## src/rtl/riscv_pkg.sv

```systemverilog
// Shared definitions for the memory arbiter: owner encoding, owner FIFO default
// depth and the request payload presented to the AXI driver.
package riscv_pkg;

    localparam int unsigned OWNER_DEPTH_DEFAULT = 16;
    localparam int unsigned XLEN                = 32;

    typedef enum logic {
        OWNER_IFU = 1'b0,
        OWNER_LSU = 1'b1
    } owner_e;

    typedef struct packed {
        logic            rnw;
        logic [XLEN-1:0] addr;
        logic [XLEN-1:0] data;
    } mem_req_t;

endpackage

```

## src/rtl/riscv_owner_fifo.sv

```systemverilog
// 1-bit owner FIFO: records which requester issued each outstanding read so
// in-order responses can be steered back. Pointers carry one extra wrap bit.
module riscv_owner_fifo #(
    parameter int unsigned DEPTH = 16
) (
    input  logic clock,
    input  logic reset,
    input  logic push_i,
    input  logic pop_i,
    input  logic din_i,
    output logic head_o,
    output logic full_o,
    output logic empty_o
);

    localparam int unsigned AW = $clog2(DEPTH);
    localparam int unsigned PW = AW + 1;

    logic [PW-1:0]    wr_ptr_q, wr_ptr_d;
    logic [PW-1:0]    rd_ptr_q, rd_ptr_d;
    logic [DEPTH-1:0] mem_q, mem_d;

    // Status flags, head and pointer/storage next-state
    always_comb begin
        full_o   = (wr_ptr_q[AW-1:0] == rd_ptr_q[AW-1:0]) && (wr_ptr_q[AW] != rd_ptr_q[AW]);
        empty_o  = (wr_ptr_q == rd_ptr_q);
        head_o   = mem_q[rd_ptr_q[AW-1:0]];
        wr_ptr_d = wr_ptr_q;
        rd_ptr_d = rd_ptr_q;
        mem_d    = mem_q;
        if (push_i && !full_o) begin
            mem_d[wr_ptr_q[AW-1:0]] = din_i;
            wr_ptr_d                = wr_ptr_q + PW'(1);
        end
        if (pop_i && !empty_o) begin
            rd_ptr_d = rd_ptr_q + PW'(1);
        end
    end

    // Pointer and storage registers
    always_ff @(posedge clock) begin
        if (reset) begin
            wr_ptr_q <= '0;
            rd_ptr_q <= '0;
            mem_q    <= '0;
        end else begin
            wr_ptr_q <= wr_ptr_d;
            rd_ptr_q <= rd_ptr_d;
            mem_q    <= mem_d;
        end
    end

endmodule

```

## src/rtl/riscv_mem_arbiter.sv

```systemverilog
// Two-requester (fetch / load-store) arbiter in front of a single AXI driver
// request port, with grant lock and in-order response steering.
// Build option: define RISCV_MEM_ARB_ROUND_ROBIN_EN to alternate grants on
// conflict; otherwise the load/store unit always wins a conflict.
module riscv_mem_arbiter
    import riscv_pkg::*;
#(
    parameter int unsigned OWNER_DEPTH = OWNER_DEPTH_DEFAULT
) (
    input  logic        clock,
    input  logic        reset,
    input  logic        ifu_req_vld,
    input  logic [31:0] ifu_req_addr,
    output logic        ifu_req_ack,
    input  logic        lsu_req_vld,
    input  logic        lsu_req_rnw,
    input  logic [31:0] lsu_req_addr,
    input  logic [31:0] lsu_req_data,
    output logic        lsu_req_ack,
    output logic        ifu_rsp_vld,
    output logic [31:0] ifu_rsp_addr,
    output logic [31:0] ifu_rsp_data,
    output logic        lsu_rsp_vld,
    output logic [31:0] lsu_rsp_addr,
    output logic [31:0] lsu_rsp_data,
    output logic        mem_req_vld,
    output logic        mem_req_rnw,
    output logic [31:0] mem_req_addr,
    output logic [31:0] mem_req_data,
    input  logic        mem_req_ack,
    input  logic        mem_rsp_vld,
    input  logic [31:0] mem_rsp_addr,
    input  logic [31:0] mem_rsp_data,
    output logic        rsp_orphan
);

    typedef enum logic [1:0] {
        ARB_IDLE     = 2'd0,
        ARB_LOCK_IFU = 2'd1,
        ARB_LOCK_LSU = 2'd2
    } arb_state_e;

    arb_state_e state_q, state_d;
    logic       ifu_elig, lsu_elig;
    logic       gnt_vld;
    owner_e     gnt_owner;
    owner_e     conflict_winner;
    mem_req_t   req;
    logic       push, pop;
    logic       fifo_head, fifo_full, fifo_empty;
    logic       orphan_q, orphan_d;

`ifdef RISCV_MEM_ARB_ROUND_ROBIN_EN
    owner_e last_grant_q, last_grant_d;

    // Conflict goes to whoever did not win the last accepted request
    always_comb begin
        conflict_winner = (last_grant_q == OWNER_LSU) ? OWNER_IFU : OWNER_LSU;
        last_grant_d    = (gnt_vld && mem_req_ack) ? gnt_owner : last_grant_q;
    end

    // Last-grant register
    always_ff @(posedge clock) begin
        if (reset) last_grant_q <= OWNER_LSU;
        else       last_grant_q <= last_grant_d;
    end
`else
    // Fixed priority: load/store wins every conflict
    always_comb begin
        conflict_winner = OWNER_LSU;
    end
`endif

    // Eligibility: reads are held back while the owner FIFO is full
    always_comb begin
        ifu_elig = ifu_req_vld & ~fifo_full;
        lsu_elig = lsu_req_vld & (~lsu_req_rnw | ~fifo_full);
    end

    // Grant selection and lock next-state
    always_comb begin
        state_d   = state_q;
        gnt_vld   = 1'b0;
        gnt_owner = OWNER_LSU;
        unique case (state_q)
            ARB_LOCK_IFU: if (ifu_elig) begin
                gnt_vld   = 1'b1;
                gnt_owner = OWNER_IFU;
            end
            ARB_LOCK_LSU: if (lsu_elig) begin
                gnt_vld   = 1'b1;
                gnt_owner = OWNER_LSU;
            end
            default: ;
        endcase
        // An ineligible lock holder releases the lock and normal arbitration applies
        if (!gnt_vld) begin
            if (ifu_elig && lsu_elig) begin
                gnt_vld   = 1'b1;
                gnt_owner = conflict_winner;
            end else if (ifu_elig) begin
                gnt_vld   = 1'b1;
                gnt_owner = OWNER_IFU;
            end else if (lsu_elig) begin
                gnt_vld   = 1'b1;
                gnt_owner = OWNER_LSU;
            end
        end
        if (reset) gnt_vld = 1'b0;
        if (gnt_vld && !mem_req_ack) begin
            state_d = (gnt_owner == OWNER_IFU) ? ARB_LOCK_IFU : ARB_LOCK_LSU;
        end else begin
            state_d = ARB_IDLE;
        end
    end

    // Lock state register
    always_ff @(posedge clock) begin
        if (reset) state_q <= ARB_IDLE;
        else       state_q <= state_d;
    end

    // Request mux, ack routing and response steering
    always_comb begin
        req.rnw  = 1'b1;
        req.addr = ifu_req_addr;
        req.data = '0;
        if (gnt_owner == OWNER_LSU) begin
            req.rnw  = lsu_req_rnw;
            req.addr = lsu_req_addr;
            req.data = lsu_req_data;
        end
        mem_req_vld  = gnt_vld;
        mem_req_rnw  = req.rnw;
        mem_req_addr = req.addr;
        mem_req_data = req.data;
        ifu_req_ack  = gnt_vld & mem_req_ack & (gnt_owner == OWNER_IFU);
        lsu_req_ack  = gnt_vld & mem_req_ack & (gnt_owner == OWNER_LSU);
        push         = gnt_vld & req.rnw & mem_req_ack;
        pop          = mem_rsp_vld & ~fifo_empty & ~reset;
        ifu_rsp_vld  = pop & (owner_e'(fifo_head) == OWNER_IFU);
        lsu_rsp_vld  = pop & (owner_e'(fifo_head) == OWNER_LSU);
        ifu_rsp_addr = mem_rsp_addr;
        ifu_rsp_data = mem_rsp_data;
        lsu_rsp_addr = mem_rsp_addr;
        lsu_rsp_data = mem_rsp_data;
        orphan_d     = orphan_q | (mem_rsp_vld & fifo_empty & ~reset);
        rsp_orphan   = orphan_q;
    end

    // Sticky orphan-response flag
    always_ff @(posedge clock) begin
        if (reset) orphan_q <= 1'b0;
        else       orphan_q <= orphan_d;
    end

    riscv_owner_fifo #(
        .DEPTH (OWNER_DEPTH)
    ) u_owner_fifo (
        .clock   (clock),
        .reset   (reset),
        .push_i  (push),
        .pop_i   (pop),
        .din_i   (logic'(gnt_owner)),
        .head_o  (fifo_head),
        .full_o  (fifo_full),
        .empty_o (fifo_empty)
    );

endmodule

```

## config.mk

```make
export PLATFORM = ihp-sg13g2
export DESIGN_NAME = riscv_mem_arbiter
export DESIGN_NICKNAME = d
export VERILOG_FILES = /design/src/rtl/riscv_pkg.sv /design/src/rtl/riscv_owner_fifo.sv /design/src/rtl/riscv_mem_arbiter.sv
export SDC_FILE = /design/constraint.sdc
export NUM_CORES = 1
export LEC_CHECK = 0
export ABC_AREA = 1
export BUFFER_PORTS_ARGS = -buffer_cell sg13g2_buf_2
export CORE_MARGIN = 22
export CORE_UTILIZATION = 34
export CTS_BUF_LIST = sg13g2_buf_16
export DETAILED_ROUTE_END_ITERATION = 10
export GPL_ROUTABILITY_DRIVEN = 0
export PLACE_DENSITY = 0.79
export SETUP_SLACK_MARGIN = 0.3
export SLEW_MARGIN = 20
export SYNTH_ARGS = -nofsm -noshare
export SYNTH_HDL_FRONTEND = slang
export SYNTH_SLANG_ARGS = --single-unit
export TNS_END_PERCENT = 10
```

## constraint.sdc

```tcl
create_clock -name clock -period 1.2 [get_ports clock]
set_input_delay 0.06 -clock clock [delete_from_list [all_inputs] [get_ports clock]]
set_output_delay 0.06 -clock clock [all_outputs]
set_load 0.01 [all_outputs]
```

======== Word-level counts from Yosys, hierarchy flattened ========
Cells that the tools add are included.
Widths: inputs -> output; s select.
word-level totals
  logic and storage cells ................. 67
  input bits .............................. 167
  register bits ........................... 29
cells by class
  multiplexer cells ....................... 20
  equality and inequality tests ........... 5
  add/sub/neg operators ................... 2
  reduce and logical (&&, ||, !) cells .... 10
  bitwise operators ....................... 22
  magnitude comparators ................... 3
operator list
  kind                 count
  $mux 65              1
  $bwmux 16            1
  $mux 1               14
  $and 1x1->1          13
  $add 5x1->5 const B  2
  $lt 4x5->1 const B   2
  $not 1->1            7
  $logic_and 1x1->1    6
  $eq 5x5->1           1
  $bmux 1 s4           1
  $demux 1 s4          1
  $eq 4x4->1           1
  $ge 4x1->1 const B   1
  $logic_not 1->1      3
  $eq 2x1->1 const B   1
  $eq 2x2->1 const B   1
  $mux 2               1
  $or 1x1->1           2
  $pmux 1 s2           1
  $reduce_or 2->1      1
  $ne 1x1->1           1

======== Longest topological paths before layout ========
Gate-level depths: netlist (run 1).
  depth in word-level cells ............... 14
  mapped depth ............................ 14
  mapped depth without buffers ............ 11

======== Modules after synthesis ========
A second synthesis (run 1) with hierarchy kept.
second synthesis, totals
  cell total of the unflattened synthesis .. 510
  area total of the unflattened synthesis .. 5593.8 sq um
modules (own cells, without submodules)
  module             times used  area an instance (sq um)  seq. area each (sq um)  cells an instance
  riscv_owner_fifo   1           2828.6                    1273.7                  210
  riscv_mem_arbiter  1           2765.1                    147.0                   300

======== Worst setup path before layout (run 1) ========
Ideal clock, no wire load.
  path type ............................... register -> register
  from .................................... reg u_owner_fifo.rd_ptr_q[1]
  to ...................................... reg u_owner_fifo.mem_q[10]
  path buffers ............................ 1
  cell stages (with the launch flop) ...... 12
  path slack .............................. -0.046 ns
  arrival time ............................ 1.126 ns
  cell sequence ........................... dfrbpq_1 xnor2_1 nand2_1 nor2_2 nand3_1 nand3_1 a21oi_1 nor2_2 buf_4 nand3_1 nand2b_1 nor2b_1
on the way
  longest elaborated chain between the ends .. 14
  elaborated cells on any way between the ends .. 26
  those cells by class .................... eq/ne (1); mux (15); bitwise (6); reduce/logical (4)
ends and longest elaborated chain
  element                    line                                              text
  from (decl)                riscv_owner_fifo.sv:20                            logic [PW-1:0] rd_ptr_q, rd_ptr_d;
  from (signal assigned)     riscv_owner_fifo.sv:48                            rd_ptr_q <= rd_ptr_d;
  $eq 4x4->1 (*)             riscv_owner_fifo.sv:25                            full_o = (wr_ptr_q[AW-1:0] == rd_ptr_q[AW-1:0]) && (wr_ptr_q[AW] != rd_ptr_q[AW]);
  $logic_and 1x1->1 (*)      riscv_owner_fifo.sv:25
  $not 1->1                  riscv_mem_arbiter.sv:76, riscv_mem_arbiter.sv:77
  $and 1x1->1                riscv_mem_arbiter.sv:76                           ifu_elig = ifu_req_vld & ~fifo_full;
  $mux 1                     riscv_mem_arbiter.sv:86                           ARB_LOCK_IFU: if (ifu_elig) begin
  $mux 1                     n/a
  $mux 1                     riscv_mem_arbiter.sv:104                          end else if (lsu_elig) begin
  $mux 1                     riscv_mem_arbiter.sv:101                          end else if (ifu_elig) begin
  $mux 1                     riscv_mem_arbiter.sv:98                           if (ifu_elig && lsu_elig) begin
  $mux 1                     riscv_mem_arbiter.sv:97                           if (!gnt_vld) begin
  $mux 65                    riscv_mem_arbiter.sv:128                          if (gnt_owner == OWNER_LSU) begin
  $and 1x1->1 (2 in series)  riscv_mem_arbiter.sv:139                          push = gnt_vld & req.rnw & mem_req_ack;
  $logic_and 1x1->1          riscv_owner_fifo.sv:31                            if (push_i && !full_o) begin
  to (signal assigned)       riscv_owner_fifo.sv:49                            mem_q <= mem_d;
  to (decl)                  riscv_owner_fifo.sv:21                            logic [DEPTH-1:0] mem_q, mem_d;
Mark *: on every way between the ends. The rest lies on a longest branch, timed or not.
A chain may end at the register's enable or synchronous reset.

======== Worst setup path after layout (run 1) ========
  from .................................... reg u_owner_fifo.rd_ptr_q[1]
  to ...................................... reg u_owner_fifo.mem_q[12]
Same word-level chain as after synthesis.

==> reports/qor.txt, run 1 <==
Post-Syn Instances: 433
Worst hold endpoint: state_q[0]
Reg2reg start: u_owner_fifo.rd_ptr_q[1]
Initial Utilization: 0.346
Top delay family on crit path: simple AND/OR/NAND/NOR gates
N_taps: 0
Largest cells by area after synthesis: dfrbpq_1 (28%), buf_1 (19%), mux2_1 (11%)
Routed Antenna Nets: 0
Most frequent cell on the critical path: nand3_1
N_diodes: 0
Final Util: 0.475
Period utilization: 1.21
Critical Path AT: 1490 ps
CTS Buf Count: 9
Fin worst setup slack: -251 ps
Via count: 3091
Root Driver: buf_16
First-pass GRT wire length: 24.4 mm
Avg Inst Size Synth: 11.8 µm²
Worst path max stage delay: 180 ps
Startpoint Class: flip-flop
Count of different cell masters after synthesis: 25
HP Class: in2reg
Die W: 167 µm
Mapped cell area: 5120 µm²
Clk pwr share: 0.436
Via/cell ratio: 5.47
#FFs+latches synth: 29
Sw frac: 0.194
CP Max Fanout: 7
Hold-fix buffer count after cts: 0
RSZ-0062 raised after global routing: true
Crit-path cells: xnor2_1, nand2_1, nor2_2, nand3_1, nand3_1, buf_2, a21oi_2, nor2_2, buf_2, buf_8, nand3_1, nand2b_1, nor2b_1
Vias in the first global route: 3179
Max-slew violations: 0
P&R area growth vs syn: 37.3%
Fmax: 0.689 GHz
Slowest-stage cell, CP: dfrbpq_2
Reg2Reg Depth: 13
Worst Path Required: 1240 ps
Hold Crit Start: mem_req_ack
CTS max path bufs: 2
Gate power share: 0.177
Failing checks: setup timing
Skew final: 2.10 ps
R2R Path End: u_owner_fifo.mem_q[12]
Crit path buffers/inverters: 3
Status: finished with violations
H-tree levels: 3
Rel. slew slack: 0.847
Internal power: 2.77 mW
Die height: 167 µm
Cell Rows: 32
I/O pins: 366
WL final: 17.1 mm
Max-fanout violation count: 0
CTS sink cnt: 29
Area leader, netlist: dfrbpq_1
FILL cells: 896
Total iterations of the first detailed-routing run: 4
Synth warn: 1
Grt ovf: 0
Core outline area: 14800 µm²
# DRC: 0
Worst Hold Path Cells: 3
Setup TNS: -15730 ps
Worst-path clk slew: 20 ps
Total net switching power: 0.669 mW
Crit Path Category: reg2reg
DR iter-0 viols: 183
Worst Tran Pin Value: 384 ps
Ratio of cells with drive above 1 in the final layout: 0.414
Largest net degree at the start of global routing: 9
Seq pwr share: 0.387
Final HPWL DP: 14.3 mm
Setup violations, final: 90
Clock tree from TritonCTS: built
Port bufs: 173
Final min period: 1450 ps
Die area: 27800 µm²
Final Net Count: 727
Clock Latency Late Sink: 160 ps
Setup crit end kind: flip-flop
Worst hold slack: 109 ps
R2r setup slk: -250 ps
Area fraction of the dominant cell type after synthesis: 0.277
Power Dens Cells: 490 nW/µm²
Sequential cell area fraction in the yosys report: 0.277
Leakage power: 542 nW
Max rail drop VDD: 12.1 mV
CP startpoint: u_owner_fifo.rd_ptr_q[1]
Hold Fails Final Rpt: 0
Maxcap violations: 0
Wire length per cell: 30.4 µm
Antenna violations before repair: 0
Total GRT Usage: 0.0808
## sequential cells by signal, indices dropped and copies added, names as in the netlist
signal / cells
u_owner_fifo.wr_ptr_q: 5
u_owner_fifo.rd_ptr_q: 5
state_q: 2
u_owner_fifo.mem_q: 16
rsp_orphan: 1
## area by class of cell
| type | count | area (µm²) | share of cell area |
|---|---|---|---|
| timing repair buffer | 235 | 2360 | 0.336 |
| tie | 29 | 210 | 0.0299 |
| inverter | 19 | 112 | 0.0160 |
| clock buffer | 9 | 408 | 0.0580 |
| sequential | 29 | 1430 | 0.203 |
| multi-input combinational | 237 | 2470 | 0.351 |
| clock inverter | 7 | 38.1 | 0.00542 |
## tightest hold or removal path, stage by stage
cell and delay, ps:
buf_2 60, nand2b_1 80, nor2_2 30
## routing by layer
layer	vias to the layer above	GRT usage	wire length [µm]
Metal3	128	0.130	7470
Metal2	1433	0.193	8960
Metal5	-	0	0
Metal1	1530	-	-
Metal4	0	0.00857	715
## cell families after synthesis
logic type             synth area share
XOR/XNOR                         0.0198
buffers and inverters             0.248
AO/OA/AOI/OAI                    0.0485
multiplexers                      0.113
other                           0.00142
AND/OR/NAND/NOR                   0.292
flip-flops                        0.277
## Yosys cell counts, drive strengths merged
cell type and n:
buf 147, nor2b 54, nand2 43, mux2 32
dfrbpq 29, nand3 20, inv 19, nor2 19
nand4 16, nand2b 14, a21oi 11, o21ai 9
nor3 6, xnor2 5, a221oi 3, xor2 2
a21o 1, a22oi 1, and2 1, tiehi 1
## through the flow
stage	setup slack, ps	std cells	instance area (µm²)	total power [mW]
3_3_place_gp	-129	540	6290	1.89
4_1_cts	-225	561	6910	3.44
2_1_floorplan	-28.4	461	5360	1.73
6_report	-251	565	7030	3.44
5_1_grt	-373	565	7030	3.55
3_5_place_dp	-188	540	6290	1.90
## power by group through the flow
stage               sequential [mW]  clock, mW  combinational, mW
floorplan                      1.34          0              0.396
global placement               1.34          0              0.554
detailed placement             1.34          0              0.565
CTS                            1.33       1.52              0.594
global route                   1.33       1.56              0.657
finish                         1.33       1.50              0.611
## repair_timing
item	in CTS	in global routing
gates resized for setup	27	18
setup buffers	5	4
pin swaps	7	11
setup endpoints to repair	98	98
## worst max-delay path by stage
stage / end / slack [ps] / cells after the start
finish: u_owner_fifo.mem_q[12] / -250 / 13
global route: u_owner_fifo.mem_q[12] / -370 / 13
CTS: u_owner_fifo.mem_q[12] / -220 / 13
detailed placement: u_owner_fifo.mem_q[11] / -190 / 12
global placement: u_owner_fifo.mem_q[6] / -130 / 12
floorplan: u_owner_fifo.mem_q[10] / -30 / 13
## placed cells by master, fill, tap and decap left out, drive strengths merged
master / count
o21ai: 9
nand2: 43
buf: 244
a22oi: 1
nor3: 6
a21o: 1
and2: 1
dfrbpq: 29
nor2: 19
a221oi: 3
nand4: 16
a21oi: 11
nand2b: 14
tiehi: 29
mux2: 32
inv: 26
xnor2: 5
nand3: 20
nor2b: 54
xor2: 2
Power figures use the tool's default switching activity.
==> run 2: changes to the inputs <==
--- a/config.mk
+++ b/config.mk
@@ -7,13 +7,12 @@
 export LEC_CHECK = 0
 export ABC_AREA = 1
 export BUFFER_PORTS_ARGS = -buffer_cell sg13g2_buf_2
-export CORE_MARGIN = 22
 export CORE_UTILIZATION = 34
 export CTS_BUF_LIST = sg13g2_buf_16
 export DETAILED_ROUTE_END_ITERATION = 10
 export GPL_ROUTABILITY_DRIVEN = 0
 export PLACE_DENSITY = 0.79
-export SETUP_SLACK_MARGIN = 0.3
+export SETUP_SLACK_MARGIN = 0.4
 export SLEW_MARGIN = 20
 export SYNTH_ARGS = -nofsm -noshare
 export SYNTH_HDL_FRONTEND = slang
==> reports/qor.txt, run 2 (synthesis gave the netlist of run 1 again) <==
Power Dens Cells: 486 nW/µm²
WL final: 16.9 mm
Grt ovf: 0
Slowest-stage cell, CP: dfrbpq_2
Core outline area: 14800 µm²
CTS Buf Count: 9
Total GRT Usage: 0.0878
Status: finished with violations
CTS sink cnt: 29
Startpoint Class: flip-flop
CP Max Fanout: 7
Cell Rows: 32
Metal3 Use GR: 0.134
Biggest register: u_owner_fifo.mem_q
Die W: 158 µm
Seq pwr share: 0.388
Initial Utilization: 0.346
Largest registers: u_owner_fifo.mem_q (16), u_owner_fifo.rd_ptr_q (5), u_owner_fifo.wr_ptr_q (5)
Period utilization: 1.24
Port bufs: 173
Critical Path AT: 1430 ps
Hold Fails Final Rpt: 0
Gate power share: 0.176
HP Class: in2reg
Vias in the first global route: 3114
Setup violations, final: 90
Final min period: 1490 ps
Commonest non-fill, non-tap cell in the layout: buf_2
Most frequent cell on the critical path: nand3_1
Leakage power: 535 nW
Skew final: 2.95 ps
Setup crit end kind: output pin
Worst-path clk slew: 20 ps
Final Cell Area: 7060 µm²
Max-fanout violation count: 0
# DRC: 0
Final Util: 0.477
Total net switching power: 0.656 mW
Placed inst area: 6300 µm²
Metal4 usage: 0.00809
Commonest cells after routing, fill and taps aside: buf_2 (185), nor2b_1 (44), nand2_1 (38), mux2_1 (32), buf_1 (32)
Maxcap violations: 0
Die height: 158 µm
Ratio of cells with drive above 1 in the final layout: 0.435
Final HPWL DP: 14.1 mm
Worst Tran Pin Value: 330 ps
I/O pins: 366
RSZ-0062 raised after global routing: true
Crit Path Category: reg2out
Die area: 24900 µm²
Sw frac: 0.191
Worst hold slack: 112 ps
Fmax: 0.671 GHz
Clock tree from TritonCTS: built
Worst Path Required: 1140 ps
N_diodes: 0
Routed Antenna Nets: 0
Internal power: 2.77 mW
Hold-fix buffer count after cts: 0
Fin worst setup slack: -291 ps
Global Route Metal2 Usage: 0.220
N_taps: 0
Worst path max stage delay: 190 ps
Rel. slew slack: 0.868
Max rail drop VDD: 7.55 mV
Antenna violations before repair: 0
Final Net Count: 725
Clk pwr share: 0.436
Root Driver: buf_16
First-pass GRT wire length: 23.7 mm
H-tree levels: 3
Crit-path cells: xnor2_1, nand2_1, nor2_2, nand3_1, nand3_1, nand2_2, buf_8, buf_16, buf_1, mux2_1, buf_2
Via/cell ratio: 5.50
Max reg flops: 16
Clock Latency Late Sink: 160 ps
Largest net degree at the start of global routing: 9
Total iterations of the first detailed-routing run: 5
Via count: 3095
DR iter-0 viols: 216
Failing checks: setup timing
Busiest grt layer: Metal2
Max-slew violations: 0
CTS max path bufs: 2
P&R area growth vs syn: 37.8%
Wire length per cell: 30.0 µm
[run 2: cell count changes in the layout (fill, tap and decap cells not counted), sizes merged]
cell  previous run  this run
buf            244       242
[run 2: worst paths after layout]
| path | cells past startpoint | start | slack [ps] | to |
|---|---|---|---|---|
| max | 11 | u_owner_fifo.rd_ptr_q[3] | -290 | mem_req_addr[8] |
| min | 3 | mem_req_ack | 110 | state_q[0] |
| max reg2reg | 13 | u_owner_fifo.rd_ptr_q[3] | -270 | u_owner_fifo.mem_q[12] |
| min reg2reg | 1 | rsp_orphan | 320 | rsp_orphan |
[run 2: layer usage]
metal / vias up / routed length (µm) / part of all wire
Metal3: 131 / 6960 / 0.41
Metal5: - / 7 / 0.00042
Metal2: 1452 / 9070 / 0.54
Metal4: 2 / 825 / 0.049
Metal1: 1510 / - / -
[run 2: layout make-up]
type | count | area [µm²]
repair buffers | 233 | 2330
fillers | 920 | 7750
flip-flops and latches | 29 | 1430
multi-input cells | 237 | 2530
inverters | 19 | 112
clock buffers | 9 | 408
clock inverters | 7 | 38.1
tie cells | 29 | 210
[run 2: what timing repair did]
action / 4_1_cts / 5_1_grt
setup endpoints to repair: 99 / 99
resized for setup: 22 / 30
pin swaps: 8 / 8
setup buffers: 4 / 7
[run 2: power groups by stage]
stage / sequential, mW / clock (mW) / combinational, mW
after floorplan: 1.34 / 0 / 0.396
after global placement: 1.34 / 0 / 0.554
after detailed placement: 1.34 / 0 / 0.564
after CTS: 1.33 / 1.52 / 0.581
after global routing: 1.33 / 1.56 / 0.649
final: 1.33 / 1.50 / 0.605
[run 2: stage by stage]
step	TNS [ps]	std cells	setup WS [ps]	power [mW]
CTS	-18790	556	-284	3.43
global route	-30170	563	-405	3.54
finish	-19220	563	-291	3.43
floorplan	-345	461	-28.4	1.73
detailed placement	-7190	536	-190	1.90
global placement	-2730	536	-97.6	1.89
[run 2: worst max-delay path, delay by kind of cell (launching register included)]
family / cells / cell delay [ps]
multiplexers: 1 / 140
XOR/XNOR: 1 / 120
buffers and inverters: 4 / 350
AND/OR/NAND/NOR: 5 / 470
flip-flops: 1 / 190
==> run 3: changes to the inputs <==
--- a/config.mk
+++ b/config.mk
@@ -5,13 +5,12 @@
 export SDC_FILE = /design/constraint.sdc
 export NUM_CORES = 1
 export LEC_CHECK = 0
-export ABC_AREA = 1
 export BUFFER_PORTS_ARGS = -buffer_cell sg13g2_buf_2
 export CORE_UTILIZATION = 34
 export CTS_BUF_LIST = sg13g2_buf_16
 export DETAILED_ROUTE_END_ITERATION = 10
 export GPL_ROUTABILITY_DRIVEN = 0
-export PLACE_DENSITY = 0.79
+export PLACE_DENSITY = 0.91
 export SETUP_SLACK_MARGIN = 0.4
 export SLEW_MARGIN = 20
 export SYNTH_ARGS = -nofsm -noshare
==> reports/qor.txt, run 3 <==
Most frequent cell on the critical path: buf_1
Reg2Reg Depth: 11
Maxcap violations: 0
Area leader, netlist: dfrbpq_1
Global Route Metal2 Usage: 0.225
Multi-input gate area: 2270 µm²
N_taps: 0
Register Area: 1430 µm²
# DRC: 0
CTS sink cnt: 29
Largest net degree at the start of global routing: 9
Crit-path cells: xnor2_1, buf_1, buf_1, buf_1, buf_1, and4_2, buf_1, a221oi_1, buf_2, nand2_1, a221oi_1
Cell Rows: 31
RSZ-0062 raised after global routing: true
Setup violations, final: 96
CP Max Fanout: 7
Final Net Count: 664
Rel. slew slack: 0.844
Mapped cell area: 5090 µm²
Max rail drop VDD: 7.73 mV
Max reg flops: 16
Overall power: 3.55 mW
Final Util: 0.471
Fin worst setup slack: -251 ps
WL Metal2: 9.21 mm
Die height: 157 µm
Clock tree from TritonCTS: built
FILL cells: 813
Post-Syn Instances: 377
Worst Tran Pin Value: 392 ps
Avg Inst Size Synth: 13.5 µm²
DR iter-0 viols: 210
Final min period: 1450 ps
Antenna violations before repair: 0
H-tree levels: 3
Max-slew violations: 0
Status: finished with violations
I/O pins: 366
P&R area growth vs syn: 32.1%
HP Class: in2out
Placed cell count: 470
Synth Flop Type: dfrbpq_1
Port bufs: 173
Worst path max stage delay: 180 ps
Startpoint Class: flip-flop
Worst hold endpoint: ifu_rsp_data[31]
Skew final: 4.41 ps
#FFs+latches synth: 29
Routed wl Metal3: 6.32 mm
Root Driver: buf_16
Core outline area: 14300 µm²
Crit Path Category: reg2reg
Vias in the first global route: 3060
First-pass GRT wire length: 23.7 mm
Synth warn: 1
Grt ovf: 0
Fmax: 0.689 GHz
Die area: 24800 µm²
Biggest register: u_owner_fifo.mem_q
Metal4 usage: 0.0187
Sequential cell area fraction in the yosys report: 0.279
Worst Path Required: 1220 ps
Finished Layout Cells: 502
R2R Path End: u_owner_fifo.mem_q[3]
CTS max path bufs: 2
R2r setup slk: -250 ps
CTS Buf Count: 9
N_diodes: 0
Critical Path AT: 1470 ps
Leakage power: 531 nW
Routed Antenna Nets: 0
Largest cells by area after synthesis: dfrbpq_1 (28%), buf_1 (19%), mux2_1 (12%)
Crit path buffers/inverters: 6
Final HPWL DP: 14.1 mm
Hold Crit Start: mem_rsp_data[31]
Ratio of cells with drive above 1 in the final layout: 0.428
Die W: 157 µm
Commonest non-fill, non-tap cell in the layout: buf_2
Hold Fails Final Rpt: 0
Count of different cell masters after synthesis: 32
Clock Latency Late Sink: 160 ps
Metal3 Use GR: 0.120
Wire length per cell: 33.6 µm
Power Dens Cells: 528 nW/µm²
Max-fanout violation count: 0
Via count: 3002
Via/cell ratio: 5.98
Post-synth top cells: buf_1 (131), mux2_1 (34), and2_1 (33), dfrbpq_1 (29), inv_1 (23)
Reg2reg start: u_owner_fifo.wr_ptr_q[3]
Failing checks: setup timing
Commonest cells after routing, fill and taps aside: buf_2 (180), buf_1 (35), mux2_1 (34), and2_1 (33), inv_1 (30)
Most common cell in the netlist: buf_1
WL final: 16.9 mm
Total GRT Usage: 0.0873
Top delay family on crit path: buffers and inverters
Worst Hold Path Cells: 0
Period utilization: 1.21
Area fraction of the dominant cell type after synthesis: 0.279
Slowest-stage cell, CP: dfrbpq_2
Routed wl Metal4: 1.34 mm
Largest registers: u_owner_fifo.mem_q (16), u_owner_fifo.rd_ptr_q (5), u_owner_fifo.wr_ptr_q (5)
Busiest grt layer: Metal2
Worst-path clk slew: 20 ps
Total iterations of the first detailed-routing run: 4
Initial Utilization: 0.356
Setup crit end kind: flip-flop
-- run 3: changes by cell type in the layout (fill, tap and decap cells not counted), sizes merged, moves of 4 or more --
cell	delta
a221oi	+14
and2	+32
buf	-5
inv	+4
mux4	+5
nand2	-34
nand2b	-10
nand3	-12
nand4	-6
nor2	-9
nor2b	-48
o21ai	-4
-- run 3: where the power goes --
group	total, mW	internal (mW)	switching (mW)
clock network	1.49	1.10	0.384
registers	1.35	1.34	0.00677
logic	0.716	0.407	0.309
-- run 3: cells by family after synthesis --
family,after synthesis,synth area share
AND/OR/NAND/NOR,94,0.172
AO/OA/AOI/OAI,35,0.0848
XOR/XNOR,9,0.0257
multiplexers,39,0.159
buffers and inverters,170,0.278
other,1,0.00143
flip-flops,29,0.279
-- run 3: how the worst max path moves through the flow --
stage | slack [ps] | cells after the start | to | from
3_3_place_gp | -8 | 7 | mem_req_addr[29] | u_owner_fifo.wr_ptr_q[3]
3_5_place_dp | -110 | 7 | mem_req_addr[29] | u_owner_fifo.rd_ptr_q[2]
4_1_cts | -210 | 10 | u_owner_fifo.mem_q[8] | u_owner_fifo.rd_ptr_q[3]
5_1_grt | -360 | 11 | u_owner_fifo.mem_q[3] | u_owner_fifo.wr_ptr_q[3]
6_report | -250 | 11 | u_owner_fifo.mem_q[3] | u_owner_fifo.wr_ptr_q[3]
2_1_floorplan | 60 | 7 | mem_req_addr[28] | u_owner_fifo.rd_ptr_q[1]
-- run 3: per-stage QoR --
step,setup TNS [ps],setup WS [ps],instance area [µm²],hold slack (ps)
finish,-16280,-251,6720,120
global route,-23820,-356,6720,120
CTS,-14500,-210,6680,118
detailed placement,-5880,-113,5900,120
global placement,-13.5,-7.88,5900,120
floorplan,0,64.5,5350,121
-- run 3: cell type report --
cell class              count  area share
inverters                  23      0.0186
repair buffers            228       0.333
tie cells                  29      0.0313
clock inverters             7     0.00567
multi-input cells         177       0.338
flip-flops and latches     29       0.212
clock buffers               9      0.0607
-- run 3: repair_timing --
| action | in CTS | in global routing |
|---|---|---|
| endpoints found under the hold margin | 0 | 0 |
| hold buffers | 0 | 0 |
| endpoints found under the setup margin | 99 | 99 |
| cloned | 0 | 0 |
| setup buffers | 14 | 2 |
| pin swaps | 15 | 17 |
| resized for setup | 34 | 4 |
-- run 3: worst register-to-register path, stage by stage, from the launching register on --
cell,delay (ps)
dfrbpq_2,180
xnor2_1,120
buf_1,80
buf_1,60
buf_1,60
buf_1,60
and4_2,100
buf_1,80
a221oi_1,170
buf_2,170
nand2_1,90
a221oi_1,140
-- run 3: per-layer routing --
metal	up-vias	share of wire
Metal5	-	0.0014
Metal4	3	0.079
Metal3	203	0.37
Metal2	1410	0.55
Metal1	1386	-
